File: config.mk
export PLATFORM = asap7
export DESIGN_NAME = alu_arbiter_flat
export DESIGN_NICKNAME = d
export VERILOG_FILES = /design/src/rtl/alu_arbiter_if.sv /design/src/rtl/alu_arbiter.sv /design/src/flat_wrapper.sv
export SDC_FILE = /design/constraint.sdc
export NUM_CORES = 1
export LEC_CHECK = 0
export BUFFER_PORTS_ARGS = -buffer_cell BUFx3_ASAP7_75t_R
export CAP_MARGIN = 20
export CORE_ASPECT_RATIO = 0.8
export CORE_MARGIN = 0.5
export CORE_UTILIZATION = 50
export CORNER = TC
export CTS_CLUSTER_DIAMETER = 50
export DETAILED_ROUTE_END_ITERATION = 10
export PLACE_DENSITY = 0.85
export SLEW_MARGIN = 20
export SYNTH_ARGS = -nofsm -noshare
export SYNTH_HDL_FRONTEND = slang
export SYNTH_SLANG_ARGS = --single-unit
export TNS_END_PERCENT = 100
File: constraint.sdc
# times in ps, capacitances in fF
create_clock -name clk -period 400 [get_ports clk]
set_clock_uncertainty 20 [all_clocks]
set_input_delay 0 -clock clk [delete_from_list [all_inputs] [get_ports clk]]
set_output_delay 0 -clock clk [all_outputs]
set_load 2 [all_outputs]
File: src/rtl/alu_arbiter_if.sv
`default_nettype none
// +--------------------------------------------------------------------------+
// | alu_arbiter_if : two-requester operation bus + response bus              |
// | Optional: ALU_ZERO_FLAG_EN adds rsp_zero.   Rev 1.0                      |
// +--------------------------------------------------------------------------+
interface alu_arbiter_if;
   logic       req0_valid;
   logic       req1_valid;
   logic       req0_ready;
   logic       req1_ready;
   logic [2:0] req0_op;
   logic [2:0] req1_op;
   logic [3:0] req0_a;
   logic [3:0] req0_b;
   logic [3:0] req1_a;
   logic [3:0] req1_b;
   logic       rsp_valid;
   logic       rsp_ready;
   logic       rsp_id;
   logic [3:0] rsp_data;
`ifdef ALU_ZERO_FLAG_EN
   logic       rsp_zero;
`endif
   logic       busy;

   modport master (
      output req0_valid, req1_valid, req0_op, req1_op,
             req0_a, req0_b, req1_a, req1_b, rsp_ready,
`ifdef ALU_ZERO_FLAG_EN
      input  rsp_zero,
`endif
      input  req0_ready, req1_ready, rsp_valid, rsp_id, rsp_data, busy
   );

   modport slave (
      input  req0_valid, req1_valid, req0_op, req1_op,
             req0_a, req0_b, req1_a, req1_b, rsp_ready,
`ifdef ALU_ZERO_FLAG_EN
      output rsp_zero,
`endif
      output req0_ready, req1_ready, rsp_valid, rsp_id, rsp_data, busy
   );
endinterface
`default_nettype wire

File: src/rtl/alu_arbiter.sv
`default_nettype none
// +--------------------------------------------------------------------------+
// | alu_arbiter : round-robin arbiter for two requesters sharing a 4-bit ALU |
// | Optional: ALU_ZERO_FLAG_EN adds rsp_zero.   Rev 1.0                      |
// +--------------------------------------------------------------------------+

module alu4 (
   input  wire  [3:0] A,
   input  wire  [3:0] B,
   input  wire        L,
   input  wire        M,
   input  wire        N,
   output logic [3:0] S
);
   always_comb begin
      S = 4'd0;
      case ({L, M, N})
         3'b000: S = 4'd0 - A;
         3'b001: S = 4'd0 - B;
         3'b010: S = A + B;
         3'b011: S = A - B;
         3'b100: S = A & B;
         3'b101: S = A | B;
         3'b110: S = A * B;   // 4-bit context keeps only the low nibble
         3'b111: S = A ^ B;
         default: S = 4'd0;
      endcase
   end
endmodule

module alu_arbiter (
   input wire           clk,
   input wire           rst_n,
   alu_arbiter_if.slave bus
);
   typedef enum logic [1:0] {
      IDLE = 2'd0,
      EXEC = 2'd1,
      RESP = 2'd2
   } state_t;

   state_t     r_state;
   state_t     w_state_nxt;
   logic       w_any_valid;
   logic       w_gnt_id;
   logic       w_accept;
   logic       w_exec;
   logic       w_rsp_hs;
   logic       w_ready0;
   logic       w_ready1;
   logic [3:0] w_alu_s;
   logic [2:0] r_op;
   logic [3:0] r_a;
   logic [3:0] r_b;
   logic       r_gnt_id;
   logic       r_last_grant;
   logic       r_rsp_valid;
   logic       r_rsp_id;
   logic [3:0] r_rsp_data;
`ifdef ALU_ZERO_FLAG_EN
   logic       r_rsp_zero;
`endif

   // On a tie the requester not served last wins; a lone requester always wins.
   assign w_any_valid = bus.req0_valid | bus.req1_valid;
   assign w_gnt_id    = (bus.req0_valid & bus.req1_valid) ? ~r_last_grant : bus.req1_valid;

   always_ff @(posedge clk) begin
      if (!rst_n) r_state <= IDLE;
      else        r_state <= w_state_nxt;
   end

   always_comb begin
      w_state_nxt = r_state;
      w_accept    = 1'b0;
      w_exec      = 1'b0;
      w_rsp_hs    = 1'b0;
      w_ready0    = 1'b0;
      w_ready1    = 1'b0;
      case (r_state)
         IDLE: begin
            if (w_any_valid) begin
               w_accept    = 1'b1;
               w_ready0    = ~w_gnt_id;
               w_ready1    = w_gnt_id;
               w_state_nxt = EXEC;
            end
         end
         EXEC: begin
            w_exec      = 1'b1;
            w_state_nxt = RESP;
         end
         RESP: begin
            if (bus.rsp_ready) begin
               w_rsp_hs    = 1'b1;
               w_state_nxt = IDLE;
            end
         end
         default: w_state_nxt = IDLE;
      endcase
   end

   alu4 u_alu (
      .S (w_alu_s),
      .A (r_a),
      .B (r_b),
      .L (r_op[2]),
      .M (r_op[1]),
      .N (r_op[0])
   );

   always_ff @(posedge clk) begin
      if (!rst_n) begin
         r_op         <= 3'd0;
         r_a          <= 4'd0;
         r_b          <= 4'd0;
         r_gnt_id     <= 1'b0;
         r_last_grant <= 1'b1;
         r_rsp_valid  <= 1'b0;
         r_rsp_id     <= 1'b0;
         r_rsp_data   <= 4'd0;
`ifdef ALU_ZERO_FLAG_EN
         r_rsp_zero   <= 1'b0;
`endif
      end else begin
         if (w_accept) begin
            r_gnt_id <= w_gnt_id;
            r_op     <= w_gnt_id ? bus.req1_op : bus.req0_op;
            r_a      <= w_gnt_id ? bus.req1_a  : bus.req0_a;
            r_b      <= w_gnt_id ? bus.req1_b  : bus.req0_b;
         end
         if (w_exec) begin
            r_rsp_valid <= 1'b1;
            r_rsp_id    <= r_gnt_id;
            r_rsp_data  <= w_alu_s;
`ifdef ALU_ZERO_FLAG_EN
            r_rsp_zero  <= (w_alu_s == 4'd0);
`endif
         end
         if (w_rsp_hs) begin
            r_rsp_valid  <= 1'b0;
            r_last_grant <= r_rsp_id;
         end
      end
   end

   // Readies and busy are forced low while reset is held, even before the edge.
   assign bus.req0_ready = w_ready0 & rst_n;
   assign bus.req1_ready = w_ready1 & rst_n;
   assign bus.busy       = (r_state != IDLE) & rst_n;
   assign bus.rsp_valid  = r_rsp_valid;
   assign bus.rsp_id     = r_rsp_id;
   assign bus.rsp_data   = r_rsp_data;
`ifdef ALU_ZERO_FLAG_EN
   assign bus.rsp_zero   = r_rsp_zero;
`endif
endmodule
`default_nettype wire

File: src/flat_wrapper.sv
// flat-port wrapper written by rule: the top's interface ports become plain ports
module alu_arbiter_flat 
  (clk, rst_n, bus_req0_valid, bus_req1_valid, bus_req0_op, bus_req1_op, bus_req0_a, bus_req0_b, bus_req1_a, bus_req1_b, bus_rsp_ready, bus_req0_ready, bus_req1_ready, bus_rsp_valid, bus_rsp_id, bus_rsp_data, bus_busy);
  alu_arbiter_if bus_i ();
  input wire clk;
  input wire rst_n;
  input wire logic [$bits(bus_i.req0_valid)-1:0] bus_req0_valid;
  input wire logic [$bits(bus_i.req1_valid)-1:0] bus_req1_valid;
  input wire logic [$bits(bus_i.req0_op)-1:0] bus_req0_op;
  input wire logic [$bits(bus_i.req1_op)-1:0] bus_req1_op;
  input wire logic [$bits(bus_i.req0_a)-1:0] bus_req0_a;
  input wire logic [$bits(bus_i.req0_b)-1:0] bus_req0_b;
  input wire logic [$bits(bus_i.req1_a)-1:0] bus_req1_a;
  input wire logic [$bits(bus_i.req1_b)-1:0] bus_req1_b;
  input wire logic [$bits(bus_i.rsp_ready)-1:0] bus_rsp_ready;
  output wire logic [$bits(bus_i.req0_ready)-1:0] bus_req0_ready;
  output wire logic [$bits(bus_i.req1_ready)-1:0] bus_req1_ready;
  output wire logic [$bits(bus_i.rsp_valid)-1:0] bus_rsp_valid;
  output wire logic [$bits(bus_i.rsp_id)-1:0] bus_rsp_id;
  output wire logic [$bits(bus_i.rsp_data)-1:0] bus_rsp_data;
  output wire logic [$bits(bus_i.busy)-1:0] bus_busy;
  assign bus_i.req0_valid = bus_req0_valid;
  assign bus_i.req1_valid = bus_req1_valid;
  assign bus_i.req0_op = bus_req0_op;
  assign bus_i.req1_op = bus_req1_op;
  assign bus_i.req0_a = bus_req0_a;
  assign bus_i.req0_b = bus_req0_b;
  assign bus_i.req1_a = bus_req1_a;
  assign bus_i.req1_b = bus_req1_b;
  assign bus_i.rsp_ready = bus_rsp_ready;
  assign bus_req0_ready = bus_i.req0_ready;
  assign bus_req1_ready = bus_i.req1_ready;
  assign bus_rsp_valid = bus_i.rsp_valid;
  assign bus_rsp_id = bus_i.rsp_id;
  assign bus_rsp_data = bus_i.rsp_data;
  assign bus_busy = bus_i.busy;
  alu_arbiter u_core (.clk(clk), .rst_n(rst_n), .bus(bus_i));
endmodule
; Word level (Yosys, flattened, before mapping)
; Cells that the tools add are included.
[word_totals]
output_inout_bits = 9
elab_cells = 58
in_bits = 27
register_bits = 21
[classes]
multipliers = 1
n_eq_ne = 11
mux = 17
n_reduce_logical = 5
bitwise = 11
addsub = 4
[ops]
columns = cell, n
row1 = 4-bit one-hot mux with 8 select lines, 1
row2 = "3-bit == test, second input constant", 4
row3 = 1-bit two-way mux, 10
row4 = 4-bit two-way mux, 2
row5 = "1-bit by 4-bit subtractor with 4-bit output, first input constant", 2
row6 = "3-bit by 2-bit == test with 1-bit output, second input constant", 2
row7 = 2-bit one-hot mux with 3 select lines, 1
row8 = 4-bit adder, 1
row9 = 1-bit bitwise AND, 4
row10 = 4-bit bitwise AND, 1
row11 = 4-bit by 4-bit multiplier with 4-bit output, 1
row12 = 2-bit two-way mux, 2
row13 = 4-bit OR, 1
row14 = 4-bit subtractor, 1
row15 = 4-bit XOR, 1
row16 = "3-bit by 1-bit == test with 1-bit output, second input constant", 1
row17 = 3-bit logical NOT, 1
row18 = 3-bit two-way mux, 1
row19 = 1-bit inverter, 3
row20 = "2-bit by 1-bit == test with 1-bit output, second input constant", 1
row21 = "2-bit == test, second input constant", 1
row22 = 2-bit logical NOT, 1
row23 = "2-bit by 1-bit != test with 1-bit output, second input constant", 1
row24 = "2-bit != test, second input constant", 1
row25 = 4 further kinds, 4

; Depth between registers and ports, before layout
; Gate-level depths: netlist of run 1.
[depth]
depth_word = 6
depth_mapped = 9
ltp_nobuf = 8

; Cells and area by module
; From an unflattened synthesis of run 1, not the netlist that was laid out.
[hier_totals]
cells_unflattened = 225
area_unflattened_um2 = 25.894
[by_module_without_submodules]
columns = module, area_per_inst_um2, seq_area_each_um2, n_inst, cells_per_inst
row1 = alu_arbiter, 14.901, 6.124, 1, 126
row2 = alu4, 10.993, 0.000, 1, 99

; Worst setup path before layout of run 1
; No wires, ideal clock.
[synth_timing]
path_kind = register to register
start = register u_core.r_op[0]
end = register u_core.r_rsp_data[1] (netlist: u_core.bus.rsp_data[1])
setup_ps = 18.0
required_time_ps = 362.0
t_arrival_ps = 291.2
path_stages_with_launch = 9
slack_ps = 70.8
n_path_buf = 1
synth_period_minus_slack_ps = 329.2
path_cell_list = DFFHQNx1 > BUFx2 > OR3x1 > AO221x1 > FAx1 > AO32x1 > OAI21x1 > OA211x2 > OA21x2
[synth_via]
elab_chain_len = 2
elab_cells_between_ends = 9
cone_classes = eq/ne (7) / mux (1) / reduce/logical (1)
[synth_lines]
columns = element, line_no
row1 = from (decl), alu_arbiter.sv:52  ; logic [2:0] r_op;
row2 = from (signal assigned), alu_arbiter.sv:128  ; r_op <= w_gnt_id ? bus.req1_op : bus.req0_op;
row3 = "3-bit == test, or another cell as far along", alu_arbiter.sv:17  ; case ({L, M, N})
row4 = 4-bit one-hot mux with 8 select lines (*), alu_arbiter.sv:17
row5 = to (signal assigned), alu_arbiter.sv:135  ; r_rsp_data <= w_alu_s;
row6 = to (decl), alu_arbiter.sv:59  ; logic [3:0] r_rsp_data;
; Every way passes the cells marked *; elsewhere a longest branch is shown, timed or not.
; A chain may end at the register's enable or synchronous reset.

; Worst setup path after layout of run 1
[layout_timing]
start = register u_core.r_b[1]
end = register u_core.r_rsp_data[1] (netlist: u_core.bus.rsp_data[1])
[layout_via]
elab_chain_len = 2
elab_cells_between_ends = 8
cone_classes = add/sub (3) / mul (1) / mux (1) / bitwise (3)
[layout_lines]
columns = element, line_no
row1 = from (decl), alu_arbiter.sv:54  ; logic [3:0] r_b;
row2 = from (signal assigned), alu_arbiter.sv:130  ; r_b <= w_gnt_id ? bus.req1_b : bus.req0_b;
row3 = "4-bit by 4-bit multiplier with 4-bit output, or another cell as far along", alu_arbiter.sv:24  ; 3'b110: S = A * B;
row4 = 4-bit one-hot mux with 8 select lines (*), alu_arbiter.sv:17
; Marked as above.

==> results of run 1 <==
==> cell families (layout without fill, tap and decap cells) <==
logic type | after synthesis | count (layout) | synth area share (%)
DFF | 21 | 21 | 22.2
buffers and inverters | 40 | 116 | 10.2
adders and majority gates | 1 | 1 | 0.738
and+or+nand+nor | 79 | 79 | 26.3
AOI/OAI and AO/OA | 76 | 76 | 31.6
xor gates and xnor gates | 15 | 15 | 8.97
==> synthesized netlist by cell type, types with 2 or more instances <==
cell      number  share of area (%)
DFFHQNx1      21                 22
BUFx4f         3                1.3
XOR2x2         2                1.2
BUFx2          8                2.1
AO32x1         5                2.1
OA21x2        15                5.5
AO221x1        3                1.6
OR3x1         15                4.7
XNOR2x1        4                2.5
INVx1         20                3.2
BUFx3          3               0.95
NAND2x2        2                1.1
BUFx6f         2                1.1
AND3x1         5                1.6
OAI21x1        6                2.5
XNOR2x2        8                4.6
OA211x2       16                6.8
INVx2          2               0.42
NOR2x1        10                3.2
AOI21x1        3                1.3
AO21x1        19                6.0
AND2x2        20                6.3
NAND2x1       21                6.6
==> sequential cells by signal, indices dropped and copies added, names as in the netlist <==
register and cells:
u_core.bus.rsp_data 4, u_core.bus.rsp_id 1, u_core.bus.rsp_valid 1, u_core.r_a 4, u_core.r_b 4, u_core.r_gnt_id 1
u_core.r_last_grant 1, u_core.r_op 3, u_core.r_state 2
==> stage by stage <==
stage                     hold WS (ps)  std cells  power (mW)  cell area [µm²]
after floorplan                  -7.06        232       0.191             27.6
after global placement            12.5        305       0.204             31.0
after detailed placement          12.8        305       0.205             31.0
after CTS                        0.307        356       0.251             34.8
after global routing             0.563        356       0.260             34.8
final                            0.625        356       0.253             34.8
==> power breakdown <==
part / internal (mW) / switching, mW
combinational: 0.0712 / 0.0575
clock: 0.0182 / 0.0205
sequential: 0.0719 / 0.0131
==> routing by layer <==
metal	share of wire, %	wire length (µm)	GRT usage, %	vias up
M1	-	-	-	943
M2	33	200	23.2	1234
M3	50	304	22.5	193
M4	12	72	3.44	37
M5	4.5	27	3.85	0
M6	0	0	0	0
M7	0	0	0	-
==> critical path: stages (launching register included) <==
cell and delay [ps]:
DFFHQNx1 87, AND2x2 43, AO221x1 39, FAx1 49, AO32x1 41, OAI21x1 10, OA211x2 28, OA21x2 21
==> layout by cell type (no fill, tap or decap), types with 2 or more instances in the layout <==
cell type and n:
OA211x2 16, NOR2x1 10, OA21x2 15, NAND2x2 2, NAND2x1 21, AOI21x1 3, INVx2 2, XOR2x2 2
AND3x1 5, AO21x1 19, AND2x2 20, OAI21x1 6, BUFx3 42, AO32x1 5, OR3x1 15, INVx1 20
AO221x1 3, DFFHQNx1 21, XNOR2x1 4, XNOR2x2 8, BUFx2 50
==> what timing repair did <==
action,4_1_cts,5_1_grt
hold buffers,47,0
resized for setup,0,0
endpoints found under the hold margin,21,0
==> layout make-up <==
type                    count  area, µm²  area share [%]
inverters                  23       1.08            3.10
flip-flops and latches     21       6.12            17.6
multi-input cells         171       18.7            53.7
well taps                  48       1.40            4.02
repair buffers             89       7.10            20.4
clock buffers               4      0.423            1.21
==> how the worst max path moves through the flow <==
| stage | startpoint | endpoint | slack (ps) | depth (start not counted) |
|---|---|---|---|---|
| 2_1_floorplan | u_core.r_op[0] | u_core.bus.rsp_data[1] | 71 | 8 |
| 3_3_place_gp | u_core.r_b[1] | u_core.bus.rsp_data[1] | 68 | 7 |
| 3_5_place_dp | u_core.r_b[1] | u_core.bus.rsp_data[1] | 64 | 7 |
| 4_1_cts | u_core.r_b[1] | u_core.bus.rsp_data[1] | 58 | 7 |
| 5_1_grt | u_core.r_b[1] | u_core.bus.rsp_data[1] | 45 | 7 |
| 6_report | u_core.r_b[1] | u_core.bus.rsp_data[1] | 50 | 7 |
==> results.cfg, run 1 <==
[status]
status = finished clean

[logic_synthesis]
yosysSeqAreaShare_pct = 22.2
synth-seq-cells = 21
synth.distinct_cells = 42
synthCells = 232
avgSynthCellArea_um2 = 0.119
ys_warn_count = 1
synth_top_flop_cell = DFFHQNx1
synth_async_sr_flop_share_pct = 0
syn-cell-area_um2 = 27.6
synth_nets = 260

[global_route]
grt_first_pass_wirelength_um = 997
track_usage_pct = 11.0
grt_pass1_vias = 2292
grt_overflow_total = 0
grt_max_degree = 23

[sta]
fin_crit_ps = 350
setup_ws_ps = 49.9
finalSetupViolCount = 0
rsz0062_at_grt = no
slew_headroom_pct = 44.1
tns_ps = 0
hold_viol_final = 0
fin_crit_sh_pct = 87.5
fmax_ghz = 2.86
maxSlewViolCount = 0
worst_pin_slew_ps = 179

[setup_path]
r2r-end = u_core.bus.rsp_data[1]
crit_type = reg -> reg
worstSetupStartpointType = flop
critPathRequiredTime_ps = 419
crit_path_end_kind = flop
r2r_slack_ps = 50
reg2regPathDepth = 7
r2r-start = u_core.r_b[1]
crit_fanout = 9
worst_ep_arrival_time_ps = 369

[flow_run]
maxCapViolations = 0

[drt]
drt_iter0_drc = 37
drtPass1Iterations = 4
vias_per_cell = 6.76
drc = 0
vias = 2407
final_antenna_net_count = 0
wl_per_cell_um = 1.70
routed_wl_um = 605

[floorplan]
rows = 24
start_util_pct = 51.6
ios = 36
die_area_um2 = 71.2
core_area_um2 = 53.5
die_x_um = 9.31
fp.dieH_um = 7.65

[cells_and_area]
final_layout_size_suffix_gt1_share_pct = 54.5
area_growth_pct = 25.9
diodes = 0
fill_cells = 264
finish.utilization_pct = 65.0
final_nets = 337

[placed_design]
dp_hpwl_um = 410
port_buffers = 35
place_ws_ps = 64.4
gp_congestion = 0.571

[min_path]
min_to = u_core.bus.rsp_data[3]
worstHoldStart = rst_n
min_path_type = in -> reg
worst_hold_path.num_cells = 5

[power_and_ir_drop]
peakVddDrop_mv = 1.77
power_density_nw_per_um2 = 7250
power_leakage_nw = 30.4

[cts]
h-tree-depth = 1
clkLatencyLatePin_ps = 50
cts_tree = built
clockBufferDepth = 2
cts.sinks = 21
cts_setup_buffers = 0
clkSlewWorstSetupHoldPaths_ps = 39
cts_buffers = 3
cts-root-buf = BUFx2
Power figures use the tool's default switching activity.
==> run 2, diff against run 1 <==
Settings changed: CORE_MARGIN 0.5 to 1.
==> run 2 against run 1 <==
Sequential share of layout area down 0.12 points. Clock power is 41% higher. Highest routed layer unchanged. Fmax increased by 1.5%. Critical endpoint unchanged. Sequential cell count is the same. Wire length rose by 9.3%.
==> results.cfg, run 2 (same netlist as run 1, synthesis figures left out) <==
[global_route]
grt_overflow_total = 0
grt_pass1_vias = 2321
grt_first_pass_wirelength_mm = 1.06
track_usage_pct = 9.23
grt_max_degree = 23

[sta]
slew_headroom_pct = 45.0
fin_crit_sh_pct = 86.2
tns_ps = 0
maxSlewViolCount = 0
hold_viol_final = 0
rsz0062_at_grt = no
finalSetupViolCount = 0
fmax_ghz = 2.90
worst_pin_slew_ps = 176
fin_crit_ps = 345

[setup_path]
critPathRequiredTime_ps = 421
crit_type = reg -> reg
crit_path_end_kind = flop
worst_ep_arrival_time_ps = 366
reg2regPathDepth = 8
crit_fanout = 8
worstSetupStartpointType = flop
r2r-end = u_core.bus.rsp_data[1]
r2r_slack_ps = 55
r2r-start = u_core.r_op[1]

[cts]
cts_buffers = 3
cts_tree = built
cts_setup_buffers = 0
cts-root-buf = BUFx2
clockBufferDepth = 2
cts_resized = 0
hold_buffers = 47
h-tree-depth = 1
clkSlewWorstSetupHoldPaths_ps = 42
clkLatencyLatePin_ps = 50
cts.sinks = 21

[power_and_ir_drop]
power_leakage_nw = 30.8
peakVddDrop_mv = 2.37
power.internal_mw = 0.176
pwr-share-clk_pct = 20.2
power_density_nw_per_um2 = 7680
p_seq_share_pct = 31.7
swShare_pct = 34.7
p_sw_mw = 0.0934
p_comb_share_pct = 48.0

[placed_design]
gp_congestion = 0.632
dp_cells = 305
port_buffers = 35
dp_hpwl_um = 422

[cells_and_area]
fin_cells = 356
mostFrequentLayoutCells = BUFx2, BUFx3, NAND2x1, DFFHQNx1
diodes = 0
fill_cells = 244
register_area_um2 = 6.12
final_layout_size_suffix_gt1_share_pct = 54.5
final_nets = 337
multiInputGateArea_um2 = 18.7
final_common_cell = BUFx2
area_growth_pct = 26.8

[drt]
drt_iter0_drc = 48
vias_per_cell = 6.83
wl_per_cell_um = 1.86
drc = 0
vias = 2433
final_antenna_net_count = 0
route.m3.wl_um = 333
wl_m2_um = 213
drtPass1Iterations = 4
routed_wl_um = 661
wl_m4_um = 80

[min_path]
worst_hold_path.num_cells = 6
min_path_type = in -> reg
min_to = u_core.bus.rsp_valid
worstHoldStart = bus_rsp_ready

[floorplan]
start_util_pct = 51.6
ios = 36
core_area_um2 = 53.5
die_x_um = 10.3
fp.dieH_um = 8.65
rows = 24
die_area_um2 = 89.2

[status]
status = finished clean

[flow_run]
maxCapViolations = 0
-- run 2: cell types whose count changed in the layout (fill, tap and decap cells not counted) --
cell / before / now
BUFx10: 1 / 0
BUFx24: 0 / 1
-- run 2: worst max-delay path by stage --
stage	from	end	slack (ps)	cells after the start
finish	u_core.r_op[1]	u_core.bus.rsp_data[1]	55	8
global route	u_core.r_a[0]	u_core.bus.rsp_data[3]	47	6
CTS	u_core.r_b[1]	u_core.bus.rsp_data[1]	58	7
detailed placement	u_core.r_b[1]	u_core.bus.rsp_data[1]	61	7
global placement	u_core.r_b[1]	u_core.bus.rsp_data[1]	65	7
floorplan	u_core.r_op[0]	u_core.bus.rsp_data[1]	71	8
-- run 2: per-stage QoR --
stage	cell area (µm²)	setup WS (ps)	utilization, %	power (mW)	hold WS [ps]
floorplan	27.6	70.8	-	0.191	-7.06
global placement	31.0	65.2	57.8	0.204	12.6
detailed placement	31.0	60.9	57.8	0.205	12.6
CTS	35.1	57.9	65.5	0.266	0.709
global route	35.1	46.8	65.5	0.277	3.29
finish	35.1	55.2	65.5	0.269	3.62
-- run 2: cell type report --
type                       count  share of cell area [%]
tap                           48                    3.99
inverter                      23                    3.08
clock buffer                   4                    1.87
multi-input combinational    171                    53.3
timing repair buffer          89                    20.3
sequential                    21                    17.5
-- run 2: power groups by stage --
stage	Combinational, mW	Clock [mW]	Sequential (mW)
finish	0.129	0.0544	0.0854
global route	0.134	0.0564	0.0859
CTS	0.127	0.0541	0.0849
detailed placement	0.117	0	0.0876
global placement	0.117	0	0.0875
floorplan	0.110	0	0.0807
-- run 2: routing by layer --
| metal | vias up | global-route usage [%] | part of all wire, % |
|---|---|---|---|
| M1 | 945 | - | - |
| M2 | 1245 | 19.0 | 32 |
| M3 | 207 | 19.5 | 50 |
| M4 | 36 | 2.50 | 12 |
| M5 | 0 | 3.59 | 5.1 |
| M6 | 0 | 0 | 0 |
| M7 | - | 0 | 0 |
-- run 2: critical path, stage by stage, from the launching register on --
cell and delay, ps:
DFFHQNx1 89, INVx4 21, AND2x2 26, AO221x1 36
FAx1 46, AO32x1 38, OAI21x1 9, OA211x2 28
OA21x2 21
==> run 3, diff against run 2 <==
Settings changed: GPL_TIMING_DRIVEN set to 0, PLACE_DENSITY 0.85 to 0.88, SETUP_SLACK_MARGIN set to 20.0.
Clock period 400 ps to 300 ps, I/O delays scaled along.
==> run 3 against run 2 <==
The flow now finishes with violations (setup timing). Sequential cell count unchanged. Wire length increased by 11%. Clock power decreased by 4.0%. Sequential share of layout area decreased by 1.7 points. Fmax increased by 3.9%.
==> results.cfg, run 3 (same netlist as run 1, synthesis figures left out) <==
[status]
status = finished, violations left
violations = setup timing

[sta]
hold_viol_final = 0
maxSlewViolCount = 0
worst_pin_slew_ps = 55.0
tns_ps = -77.4
setup_ws_ps = -31.8
fin_crit_ps = 332
rsz0062_at_grt = yes
slew_headroom_pct = 82.8
finalSetupViolCount = 3
fin_crit_sh_pct = 111
fmax_ghz = 3.01

[setup_path]
worstSetupStartpointType = flop
crit_fanout = 4
worst_ep_arrival_time_ps = 352
crit_path_end_kind = flop
crit_type = reg -> reg
critPathRequiredTime_ps = 320

[global_route]
grt_first_pass_wirelength_mm = 1.14
grt_max_degree = 13
grt_pass1_vias = 2423
track_usage_pct = 9.91
grt_overflow_total = 0

[floorplan]
fp.dieH_um = 8.65
core_area_um2 = 53.5
ios = 36
die_x_um = 10.3
start_util_pct = 51.6
die_area_um2 = 89.2
rows = 24

[power_and_ir_drop]
power_leakage_nw = 37.3
peakVddDrop_mv = 3.27
power_density_nw_per_um2 = 9680

[cells_and_area]
final_common_cell = BUFx2
final_nets = 372
mostFrequentLayoutCells = BUFx2, BUFx3, NAND2x1, DFFHQNx1, INVx1
diodes = 0
finish.utilization_pct = 72.7
area_growth_pct = 40.8
final_layout_size_suffix_gt1_share_pct = 60.1

[cts]
cts.sinks = 21
cts_buffers = 3
clockBufferDepth = 2
cts-root-buf = BUFx2
h-tree-depth = 1
cts_tree = built
clkLatencyLatePin_ps = 50
clkSlewWorstSetupHoldPaths_ps = 39

[drt]
drtPass1Iterations = 4
drt_iter0_drc = 71
wl_per_cell_um = 1.88
vias_per_cell = 6.67
vias = 2609
routed_wl_um = 736
drc = 0
final_antenna_net_count = 0

[placed_design]
place_ws_ps = -35.1
dp_hpwl_um = 424
gp_congestion = 0.564
port_buffers = 35

[min_path]
min_path_type = in -> reg

[flow_run]
maxCapViolations = 0
[run 3: routing by layer]
| layer | track usage (%) | routed length (µm) |
|---|---|---|
| M7 | 0 | 0 |
| M5 | 2.36 | 23 |
| M3 | 21.2 | 375 |
| M2 | 20.6 | 245 |
| M4 | 3.57 | 91 |
| M6 | 0 | 0 |
[run 3: path summary, 6_finish.rpt]
check / startpoint / to / slack, ps / cells after the start
max reg2reg: u_core.r_op[2] / u_core.bus.rsp_data[1] / -32 / 8
min reg2reg: u_core.bus.rsp_data[2] / u_core.bus.rsp_data[2] / 45 / 3
max: u_core.r_op[2] / u_core.bus.rsp_data[1] / -32 / 8
min: bus_rsp_ready / u_core.r_state[1] / 2 / 6
[run 3: layout make-up]
class / count / area [µm²]
multi-input cells: 171 / 18.8
fillers: 223 / 14.6
repair buffers: 107 / 9.11
flip-flops and latches: 21 / 6.14
plain buffers: 17 / 1.92
well taps: 48 / 1.40
inverters: 23 / 1.09
clock buffers: 4 / 0.423
[run 3: what timing repair did]
action	CTS	global route
setup buffers	18	5
hold endpoints to repair	21	0
gates resized for setup	13	0
hold buffers	49	0
pin swaps	12	7
endpoints found under the setup margin	4	3
[run 3: critical path, stage by stage (launching register included)]
cell,delay [ps]
DFFHQNx1,75
INVx2,18
OR3x1,33
AO221x1,35
FAx1,44
AO32x1,39
OAI21x1,9
OA211x2,28
OA21x2,20
[run 3: stage by stage]
stage	instances	cell area, µm²	power, mW	hold WS, ps
6_report	391	38.9	0.377	2.38
5_1_grt	391	38.9	0.385	4.22
3_3_place_gp	315	32.2	0.282	13.6
3_5_place_dp	315	32.2	0.283	13.7
4_1_cts	386	38.4	0.364	2.43
2_1_floorplan	232	27.8	0.256	-7.06
[run 3: power breakdown]
part / internal, mW / total [mW] / switching, mW / leakage [nW]
Sequential: 0.0960 / 0.104 / 0.00817 / 4.79
Clock: 0.0243 / 0.0522 / 0.0279 / 0.512
Combinational: 0.123 / 0.220 / 0.0973 / 32.0
